--- config.mk ---
export PLATFORM = asap7
export DESIGN_NAME = nn_run_ctrl
export DESIGN_NICKNAME = d
export VERILOG_FILES = /design/src/rtl/nn_run_ctrl.sv
export SDC_FILE = /design/constraint.sdc
export NUM_CORES = 1
export LEC_CHECK = 0
export BUFFER_PORTS_ARGS = -buffer_cell BUFx2_ASAP7_75t_R
export CAP_MARGIN = 20
export CORE_MARGIN = 1
export CORE_UTILIZATION = 60
export CORNER = TC
export DETAILED_ROUTE_END_ITERATION = 6
export GPL_ROUTABILITY_DRIVEN = 0
export PLACE_DENSITY = 0.82
export SLEW_MARGIN = 15
export SYNTH_ARGS = -nofsm -noshare
export SYNTH_HDL_FRONTEND = slang
export SYNTH_SLANG_ARGS = --single-unit
--- constraint.sdc ---
# times in ps, capacitances in fF
create_clock -name clk -period 815 [get_ports clk]
set_input_delay 163 -clock clk [delete_from_list [all_inputs] [get_ports clk]]
set_output_delay 163 -clock clk [all_outputs]
set_load 3 [all_outputs]
--- src/rtl/nn_run_ctrl.sv ---
// nn_run_ctrl
// Sequences one classifier run per received UART frame. Start/train pulses
// from the frame parser launch the compute engine with a latched mode. The
// block then waits for completion or a timeout and returns a two-byte
// response (header, payload) over a byte-wide ready/valid TX interface.
// Start pulses that arrive while a run is in progress are dropped and
// reported through the sticky overrun flag.
//
// Ports:
//   clk, rst          system clock, asynchronous active-high reset
//   train, start      one-cycle pulses from the frame parser
//   nn_done, nn_label engine completion and result (sampled only while waiting)
//   nn_go, nn_train   launch pulse and run mode to the engine
//   tx_data, tx_valid response byte stream
//   tx_ready          TX sink accepts a byte when tx_valid && tx_ready
//   clr_err           synchronous clear of the sticky flags
//   busy              a run is in progress
//   overrun           sticky: a start pulse was dropped while busy
//   timeout_err       sticky: a run was aborted on timeout
module nn_run_ctrl #(
    parameter logic [23:0] TIMEOUT  = 24'd50000,
    parameter logic [7:0]  RESP_HDR = 8'hFF,
    parameter logic [7:0]  ACK_BYTE = 8'hAA,
    parameter logic [7:0]  ERR_BYTE = 8'hEE
) (
    input  logic       clk,
    input  logic       rst,
    input  logic       train,
    input  logic       start,
    input  logic       nn_done,
    input  logic [3:0] nn_label,
    output logic       nn_go,
    output logic       nn_train,
    output logic [7:0] tx_data,
    output logic       tx_valid,
    input  logic       tx_ready,
    input  logic       clr_err,
    output logic       busy,
    output logic       overrun,
    output logic       timeout_err
);

    typedef enum logic [2:0] {
        S_IDLE   = 3'd0,
        S_LAUNCH = 3'd1,
        S_WAIT   = 3'd2,
        S_HDR    = 3'd3,
        S_PAY    = 3'd4
    } state_t;

    typedef enum logic [1:0] {
        RES_TRAIN = 2'd0,
        RES_TEST  = 2'd1,
        RES_ERR   = 2'd2
    } result_t;

    // Last counter value allowed in S_WAIT before the run is aborted.
    localparam logic [23:0] TIMEOUT_LAST = TIMEOUT - 24'd1;

    state_t      state_q, state_d;
    result_t     result_q, result_d;
    logic [23:0] cnt_q, cnt_d;
    logic [3:0]  label_q, label_d;
    logic        pend_train_q, pend_train_d;
    logic        nn_go_q, nn_go_d;
    logic        nn_train_q, nn_train_d;
    logic [7:0]  tx_data_q, tx_data_d;
    logic        tx_valid_q, tx_valid_d;
    logic        busy_q, busy_d;
    logic        overrun_q, overrun_d;
    logic        timeout_err_q, timeout_err_d;
    logic        timeout_hit_s;

    // Payload byte for a finished run.
    function automatic logic [7:0] payload_byte(input result_t res, input logic [3:0] lbl);
        logic [7:0] b;
        case (res)
            RES_TRAIN: b = ACK_BYTE;
            RES_TEST:  b = {4'h0, lbl};
            RES_ERR:   b = ERR_BYTE;
            default:   b = ERR_BYTE;
        endcase
        return b;
    endfunction

    // Next-state logic; outputs are precomputed from the next state so
    // that every output leaves a flop.
    always_comb begin
        state_d       = state_q;
        result_d      = result_q;
        cnt_d         = cnt_q;
        label_d       = label_q;
        nn_train_d    = nn_train_q;
        timeout_hit_s = 1'b0;

        case (state_q)
            S_IDLE: begin
                if (start) begin
                    state_d    = S_LAUNCH;
                    // A train pulse in the same cycle as start still counts.
                    nn_train_d = pend_train_q | train;
                end else begin
                    state_d = S_IDLE;
                end
            end
            S_LAUNCH: begin
                cnt_d   = 24'd0;
                state_d = S_WAIT;
            end
            S_WAIT: begin
                cnt_d = cnt_q + 24'd1;
                // Completion takes priority over a coinciding timeout.
                if (nn_done) begin
                    label_d  = nn_label;
                    result_d = nn_train_q ? RES_TRAIN : RES_TEST;
                    state_d  = S_HDR;
                end else if (cnt_q == TIMEOUT_LAST) begin
                    result_d      = RES_ERR;
                    timeout_hit_s = 1'b1;
                    state_d       = S_HDR;
                end else begin
                    state_d = S_WAIT;
                end
            end
            S_HDR: begin
                if (tx_ready) begin
                    state_d = S_PAY;
                end else begin
                    state_d = S_HDR;
                end
            end
            S_PAY: begin
                if (tx_ready) begin
                    state_d    = S_IDLE;
                    nn_train_d = 1'b0;
                end else begin
                    state_d = S_PAY;
                end
            end
            default: begin
                state_d    = S_IDLE;
                nn_train_d = 1'b0;
            end
        endcase

        nn_go_d    = (state_d == S_LAUNCH);
        busy_d     = (state_d != S_IDLE);
        tx_valid_d = (state_d == S_HDR) || (state_d == S_PAY);

        case (state_d)
            S_HDR:   tx_data_d = RESP_HDR;
            S_PAY:   tx_data_d = payload_byte(result_d, label_d);
            default: tx_data_d = 8'h00;
        endcase

        // A start, whether consumed or dropped, always clears the pending mode.
        if (start) begin
            pend_train_d = 1'b0;
        end else if (train) begin
            pend_train_d = 1'b1;
        end else begin
            pend_train_d = pend_train_q;
        end

        // Sticky flags: a set event wins over a simultaneous clear.
        if (start && (state_q != S_IDLE)) begin
            overrun_d = 1'b1;
        end else if (clr_err) begin
            overrun_d = 1'b0;
        end else begin
            overrun_d = overrun_q;
        end

        if (timeout_hit_s) begin
            timeout_err_d = 1'b1;
        end else if (clr_err) begin
            timeout_err_d = 1'b0;
        end else begin
            timeout_err_d = timeout_err_q;
        end
    end

    // State and output registers.
    always_ff @(posedge clk or posedge rst) begin
        if (rst) begin
            state_q       <= S_IDLE;
            result_q      <= RES_TRAIN;
            cnt_q         <= 24'd0;
            label_q       <= 4'd0;
            pend_train_q  <= 1'b0;
            nn_go_q       <= 1'b0;
            nn_train_q    <= 1'b0;
            tx_data_q     <= 8'h00;
            tx_valid_q    <= 1'b0;
            busy_q        <= 1'b0;
            overrun_q     <= 1'b0;
            timeout_err_q <= 1'b0;
        end else begin
            state_q       <= state_d;
            result_q      <= result_d;
            cnt_q         <= cnt_d;
            label_q       <= label_d;
            pend_train_q  <= pend_train_d;
            nn_go_q       <= nn_go_d;
            nn_train_q    <= nn_train_d;
            tx_data_q     <= tx_data_d;
            tx_valid_q    <= tx_valid_d;
            busy_q        <= busy_d;
            overrun_q     <= overrun_d;
            timeout_err_q <= timeout_err_d;
        end
    end

    assign nn_go       = nn_go_q;
    assign nn_train    = nn_train_q;
    assign tx_data     = tx_data_q;
    assign tx_valid    = tx_valid_q;
    assign busy        = busy_q;
    assign overrun     = overrun_q;
    assign timeout_err = timeout_err_q;

endmodule

==> results of run 1 <==
-- through the flow --
| step | power, W | cell area [um^2] | utilization, % |
|---|---|---|---|
| 3_3_place_gp | 0.000175 | 40.6 | 69.5 |
| 3_5_place_dp | 0.000176 | 40.6 | 69.5 |
| 2_1_floorplan | 0.000164 | 38.4 | - |
| 5_1_grt | 0.000219 | 41.4 | 70.9 |
| 4_1_cts | 0.000211 | 41.4 | 70.9 |
| 6_report | 0.000212 | 41.4 | 70.9 |
-- cell type report --
cell class,instances,area [um^2],share of cell area (%)
well taps,56,1.63,3.95
repair buffers,24,1.75,4.23
inverters,49,2.22,5.35
clock buffers,7,0.714,1.73
clock inverters,1,0.0875,0.211
multi-input cells,152,15.1,36.5
flip-flops and latches,47,17.8,43.0
tie cells,47,2.06,4.97
-- cells by family after synthesis --
kind of cell	after synthesis	share of synthesized area, %
simple gates	92	23.9
flops	47	49.0
other cells	1	0.120
compound gates	60	17.7
buf+inv	62	9.27
-- flip-flops by register name (all words and copies together), names as in the netlist --
| register | flops |
|---|---|
| nn_go | 1 |
| state_q | 3 |
| label_q | 4 |
| overrun | 1 |
| result_q | 2 |
| timeout_err | 1 |
| cnt_q | 24 |
| busy | 1 |
| tx_valid | 1 |
| tx_data | 7 |
| pend_train_q | 1 |
| nn_train | 1 |
-- worst paths after layout --
kind	start	endpoint	cells after the start
max	nn_train	nn_train	2
min	overrun	overrun	1
max reg2reg	state_q[2]	tx_data[2]	6
min reg2reg	overrun	overrun	1
max in group asynchronous	rst	overrun	2
min in group asynchronous	rst	label_q[2]	2
-- cells in the mapped netlist, drive strengths merged --
cell       count  share of area [%]
INV           49                6.1
DFFASRHQN     47                 49
AO21          23                5.5
OR3           14                3.4
BUF           13                3.2
NOR2          13                3.1
AND2          12                2.9
OR4           12                3.4
OA211         10                3.2
AND3           9                2.2
NAND2          9                2.2
OA21           9                2.5
OR5            8                2.6
OAI21          7                2.2
OR2            7                1.7
AO32           5                1.6
AND4           4                1.1
AND5           3               0.96
OAI22          2               0.80
AO211          1               0.64
AO221          1               0.44
AOI21          1               0.32
AOI22          1               0.40
NAND3          1               0.44
TIEHI          1               0.12
-- power by group --
| part | internal (W) | switching, W | leakage [nW] |
|---|---|---|---|
| Sequential | 0.0000714 | 0.0000126 | 7.20 |
| Clock | 0.0000151 | 0.0000219 | 0.921 |
| Combinational | 0.0000390 | 0.0000516 | 19.2 |
-- layer usage --
layer,part of all wire (%),up-vias,track usage [%]
M4,8.9,22,2.09
M7,0,-,0
M1,-,978,-
M3,51,162,16.0
M5,2.9,0,3.01
M6,0,0,0
M2,37,1477,18.4
==> flow_summary.yaml, run 1 <==
status:
  status: "finished clean"
setup_path:
  critPathKind: "flop to output pin"
  worstPathArrival_ps: 178
  cp-end-kind: "output pin"
  r2r_slack_ps: 486
  path_buf_inv: 2
  worstPathMaxFanout: 3
  crit_required_ps: 652
  cpMaxStageDelayCell: "DFFASRHQNx1"
  path_delay_family: "flip-flops"
  crit_path_max_incr_delay_ps: 75
  startpoint_type: "flop"
  path_cells: "INVx1 > BUFx2"
synth:
  ys_ff_latch: 47
  syn-mean-instance-area_um2: 0.139
  synthesis.area_um2: 36.3
  seq_area_frac_synth_pct: 49.0
  yosysWarnings: 1
  yosysUniqueCellTypes: 29
  syn_inst: 262
cells_and_area:
  finalNonFillerCells: 383
  final_cell_mix: "DFFASRHQNx1, TIEHIx1, INVx1, BUFx2, AO21x1"
  n_antenna_cell: 0
  fin_nets: 337
  drive_gt1_share_pct: 22.9
  nFillCells: 335
  area_growth_pct: 13.9
cts:
  cts_max_path_buffers: 2
  postCtsSetupBuffers: 0
  post_cts_resized: 0
  cts_tree: "done"
  cts_buffers: 5
  insertion_delay_ps: 58
  cts_root_buffer: "BUFx2"
  htreeDepth: 2
  ctsHoldBuffers: 0
  path_clk_slew_ps: 40
  cts.sinks: 47
placement:
  io_buffers: 24
  place_ws_ps: 464
  dp.cells: 375
  post-dp-hpwl_um: 450
sta:
  fin_crit_sh_pct: 41.9
  setup_viol: 0
  min_period_ps: 341
  fin_ws_ps: 474
  setup_tns_ps: 0
  clock-skew-final_ps: 6.72
  hold_viol_final: 0
  worstMarginPinSlew_ps: 198
  slew_headroom_pct: 38.2
  timing.hold.ws_ps: 53.8
  slew_viol_final: 0
  rsz0062_at_grt: "no"
  max_freq_mhz: 2930
floorplanning:
  rows: 28
  start_util_pct: 62.3
  placeableCoreArea_um2: 58.4
  die_h_um: 9.78
  dieWidth_um: 9.78
  dieArea_um2: 95.7
  io_pins: 25
routing:
  totalWireLength_um: 620
  vias_per_cell: 6.89
  vias: 2639
  wl_m2_um: 230
  wl_m4_um: 55
  drtPass1Iterations: 3
  wl_m3_um: 315
  wl_per_cell_um: 1.62
  drc: 0
  drtIter0Drc: 89
  ant_nets: 0
power_and_ir_drop:
  peakVddDrop_mv: 1.38
  leakage_nw: 27.4
  power.density_mw_per_mm2: 5110
run:
  drv_cap: 0
global_route:
  grt_pass1_wl_um: 1020
  grt_overflow: 0
  grt_pass1_vias: 2317
  grt_max_degree: 48
  track_usage_pct: 8.05
min_path:
  hold_class: "flop to flop"
No activity file was read; power rests on OpenSTA's default activity.
==> inputs of run 2 (changes only) <==
- CORE_UTILIZATION: 60 -> 59
- PLACE_DENSITY: 0.82 -> 0.81
- clock period: 815 -> 340 ps (I/O delays scaled with it)
==> flow_summary.yaml, run 2 (synthesis gave the netlist of run 1 again) <==
status:
  status: "finished clean"
floorplanning:
  io_pins: 25
  placeableCoreArea_um2: 58.8
  dieArea_um2: 97.0
  start_util_pct: 61.8
  die_h_um: 9.85
  rows: 28
  dieWidth_um: 9.85
setup_path:
  startpoint: "cnt_q[2]"
  crit_end: "cnt_q[20]"
  crit_required_ps: 395
  cp-end-kind: "flop"
  timing.rr.start: "cnt_q[2]"
  critPathKind: "flop to flop"
  r2r_end: "cnt_q[20]"
  worst-r2r-cell-count: 5
  r2r_slack_ps: 34
  worstPathArrival_ps: 361
  startpoint_type: "flop"
  worstPathMaxFanout: 8
cells_and_area:
  area_growth_pct: 15.8
  final_cell_mix: "DFFASRHQNx1, TIEHIx1, INVx1, BUFx2, AO21x1"
  drive_gt1_share_pct: 25.0
  nFillCells: 305
  n_antenna_cell: 0
  fin_nets: 346
  largest_reg_flops: 24
  fin_area_um2: 42.1
  top_register: "cnt_q"
sta:
  setup_tns_ps: 0
  min_period_ps: 306
  max_freq_mhz: 3270
  rsz0062_at_grt: "no"
  fin_crit_sh_pct: 89.9
  slew_viol_final: 0
  setup_viol: 0
  worstMarginPinSlew_ps: 204
  hold_viol_final: 0
  clock-skew-final_ps: 6.49
  slew_headroom_pct: 36.1
power_and_ir_drop:
  power.density_mw_per_mm2: 12200
  peakVddDrop_mv: 3.61
  leakage_nw: 28.7
routing:
  wl_per_cell_um: 1.57
  ant_nets: 0
  totalWireLength_um: 614
  vias_per_cell: 6.45
  vias: 2529
  drtPass1Iterations: 3
  drtIter0Drc: 74
  drc: 0
placement:
  post-dp-hpwl_um: 452
  placed_area_um2: 41.4
  io_buffers: 24
cts:
  ctsHoldBuffers: 0
  cts_root_buffer: "BUFx2"
  path_clk_slew_ps: 45
  cts_tree: "done"
  cts_buffers: 5
  htreeDepth: 2
  postCtsSetupBuffers: 0
  cts.sinks: 47
  post_cts_resized: 0
  cts_max_path_buffers: 2
  insertion_delay_ps: 57
min_path:
  hold_class: "input port to flop"
  min_from: "clr_err"
global_route:
  grt_overflow: 0
  grt_max_degree: 48
  track_usage_pct: 8.21
  grt_pass1_vias: 2376
  grt_pass1_wl_um: 1050
run:
  drv_cap: 0
==> run 2: cell count changes in the layout (fill, tap and decap cells not counted) <==
cell,before,now
BUFx3,0,9
BUFx8,2,1
INVx5,0,1
==> run 2: power breakdown <==
group / leakage, nW / switching (W) / internal, W
combinational: 20.7 / 0.000138 / 0.000103
clock: 0.810 / 0.0000542 / 0.0000283
sequential: 7.20 / 0.0000179 / 0.000171
total: 28.7 / 0.000210 / 0.000302
==> run 2: cell type report <==
class | count | area [um^2] | area share (%)
sequential | 47 | 17.8 | 42.3
tap | 56 | 1.63 | 3.88
clock inverter | 2 | 0.190 | 0.450
timing repair buffer | 33 | 2.54 | 6.02
clock buffer | 6 | 0.539 | 1.28
multi-input combinational | 152 | 15.1 | 35.9
inverter | 49 | 2.22 | 5.26
tie | 47 | 2.06 | 4.88
==> run 2: per-stage QoR <==
stage / power [W] / utilization [%] / hold slack (ps) / std cells / worst slack, ps
floorplan: 0.000393 / - / 54.7 / 308 / 49.0
global placement: 0.000430 / 70.4 / 56.3 / 384 / 43.8
detailed placement: 0.000433 / 70.4 / 58.4 / 384 / 40.8
CTS: 0.000513 / 71.6 / 12.6 / 392 / 34.7
global route: 0.000531 / 71.6 / 9.29 / 392 / 27.1
finish: 0.000513 / 71.6 / 12.6 / 392 / 34.2
==> run 2: worst min path at each step <==
stage,to,slack (ps),cells past startpoint
2_1_floorplan,timeout_err,55,1
3_3_place_gp,overrun,56,1
3_5_place_dp,timeout_err,58,1
4_1_cts,timeout_err,13,2
5_1_grt,timeout_err,9,2
6_report,timeout_err,13,2
==> run 2: layer usage <==
metal,GRT usage [%],wire length (um),share of wire [%]
M7,0,0,0
M6,0,0,0
M5,2.39,16,2.6
M4,2.33,51,8.3
M3,16.3,316,51
M2,19.1,229,37
==> run 2: worst max-delay path, stage by stage (launching register included) <==
cell and delay [ps]:
DFFASRHQNx1 83, OR5x1 61, OR2x2 34, OR4x1 58
OA211x2 44, AO21x1 23
==> inputs of run 3 (changes only) <==
- ABC_AREA: default -> 1
- ABC_CLOCK_PERIOD_IN_PS: default -> 340
- CORE_UTILIZATION: 59 -> 60
- PLACE_DENSITY: 0.81 -> 0.82
- SETUP_SLACK_MARGIN: default -> 50.0
==> flow_summary.yaml, run 3 <==
status:
  status: "finished clean"
routing:
  drtIter0Drc: 37
  vias: 2449
  drc: 0
  wl_per_cell_um: 1.47
  vias_per_cell: 5.90
  drtPass1Iterations: 2
  ant_nets: 0
  totalWireLength_um: 608
synth:
  yosysUniqueCellTypes: 25
  yosysWarnings: 1
  seq_area_frac_synth_pct: 47.7
  synthArstFlopShare_pct: 100
  ys_ff_latch: 47
  post-synth-top-area-cell: "DFFASRHQNx1"
  yosysTopAreaCellShare_pct: 47.7
  syn_inst: 272
  synth_commonest_cells: "INVx1, DFFASRHQNx1, NOR2x1"
  synthesis.area_um2: 37.4
  netlist_top_cells_area: "DFFASRHQNx1, NOR2x1, NAND2x1"
  synth_ff_type: "DFFASRHQNx1"
  synth.most_common_cell: "INVx1"
  syn-mean-instance-area_um2: 0.137
global_route:
  grt_pass1_wl_um: 994
  grt_overflow: 0
  track_usage_pct: 7.80
  grt_pass1_vias: 2304
  grt_max_degree: 48
cts:
  htreeDepth: 2
  cts_buffers: 5
  ctsHoldBuffers: 0
  insertion_delay_ps: 58
  cts_tree: "done"
  cts_max_path_buffers: 2
  cts_root_buffer: "BUFx2"
  path_clk_slew_ps: 46
  cts.sinks: 47
floorplanning:
  dieArea_um2: 97.8
  start_util_pct: 63.1
  placeableCoreArea_um2: 59.2
  rows: 28
  die_h_um: 9.89
  io_pins: 25
  dieWidth_um: 9.89
setup_path:
  crit_required_ps: 383
  cp-end-kind: "flop"
  cpMaxStageDelayCell: "DFFASRHQNx1"
  worstPathArrival_ps: 327
  startpoint_type: "flop"
  critPathKind: "flop to flop"
  path_cells: "BUFx3 > NOR2x2 > AND3x1 > NOR2x1 > INVx2 > AND2x2 > NAND2x1 > OAI21x1"
  crit_path_max_incr_delay_ps: 89
  worstPathMaxFanout: 7
cells_and_area:
  final_common_cell: "INVx1"
  nFillCells: 301
  drive_gt1_share_pct: 22.0
  largest_reg_flops: 24
  register_area_um2: 17.8
  multi_input_area_um2: 16.8
  top_register: "cnt_q"
  fin_area_um2: 44.6
  n_antenna_cell: 0
  fin_nets: 369
  area_growth_pct: 19.3
  final_cell_mix: "INVx1, DFFASRHQNx1, TIEHIx1, NOR2x1, NAND2x1"
sta:
  min_period_ps: 284
  slew_viol_final: 0
  max_freq_mhz: 3520
  slew_headroom_pct: 36.6
  clock-skew-final_ps: 7.06
  setup_viol: 0
  rsz0062_at_grt: "yes"
  setup_tns_ps: 0
  fin_crit_sh_pct: 83.5
  fin_ws_ps: 55.9
  hold_viol_final: 0
  worstMarginPinSlew_ps: 203
  timing.hold.ws_ps: 11.2
placement:
  post-dp-hpwl_um: 447
  placed_area_um2: 42.4
  io_buffers: 24
  place_ws_ps: 39.5
power_and_ir_drop:
  total_power_w: 0.000552
  peakVddDrop_mv: 3.69
  leakage_nw: 30.0
  power.density_mw_per_mm2: 12400
run:
  drv_cap: 0
min_path:
  hold_class: "input port to flop"
-- run 3: cell types whose count changed after synthesis, moves of 6 or more --
cell     previous run  this run
OR3x1              14         4
OA211x2            10         0
OR2x2               7         0
NOR2x1             13        35
AO21x1             23        17
OR5x1               8         0
AOI21x1             1        14
INVx1              47        53
NAND2x1             9        30
OR4x1              12         1
-- run 3: worst paths after layout --
| path | start | end | slack (ps) | depth (start not counted) |
|---|---|---|---|---|
| min in group asynchronous | rst | cnt_q[21] | 49 | 2 |
| max | state_q[0] | tx_data[0] | 56 | 8 |
| min reg2reg | label_q[0] | label_q[0] | 54 | 1 |
| max in group asynchronous | rst | cnt_q[6] | 242 | 2 |
| min | start | pend_train_q | 11 | 2 |
| max reg2reg | state_q[0] | tx_data[0] | 56 | 8 |
-- run 3: stage by stage --
| step | cells | utilization, % |
|---|---|---|
| after CTS | 409 | 74.3 |
| final | 415 | 75.3 |
| after global placement | 393 | 71.7 |
| after global routing | 415 | 75.3 |
| after detailed placement | 393 | 71.7 |
| after floorplan | 318 | - |
-- run 3: where the power goes --
| part | total, W | switching, W | internal, W |
|---|---|---|---|
| Sequential | 0.000197 | 0.0000218 | 0.000175 |
| Combinational | 0.000272 | 0.000168 | 0.000103 |
| Clock | 0.0000834 | 0.0000551 | 0.0000283 |
-- run 3: kinds of logic (layout without fill, tap and decap cells) --
family	Yosys count	in the layout	synth area share, %
buffers and inverters	62	103	7.88
AOI/OAI and AO/OA	58	58	17.1
other	1	47	0.117
and+or+nand+nor	102	102	26.3
DFF	47	47	47.7
xor gates and xnor gates	2	2	0.858
-- run 3: routing by layer --
layer	global-route usage (%)	wire length, um
M5	2.28	17
M7	0	0
M2	17.0	215
M4	2.52	55
M6	0	0
M3	16.3	320
-- run 3: worst max-delay path: cells and delay by family (launching register included) --
family                 cells  cell delay, ps
AND/OR/NAND/NOR            5             109
flip-flops                 1              89
buffers and inverters      2              57
AO/OA/AOI/OAI              1              12
-- run 3: area by class of cell --
class	count	share of cell area, %
Clock buffer	6	1.21
Clock inverter	2	0.425
Inverter	55	5.49
Multi-Input combinational cell	162	37.6
Sequential cell	47	40.0
Tap cell	56	3.66
Tie cell	47	4.61
Timing Repair Buffer	40	7.06
-- run 3: what timing repair did --
action,CTS,global route
resized for setup,1,1
setup buffers,8,6
pin swaps,1,8
endpoints found under the setup margin,8,10
gates cloned,0,0
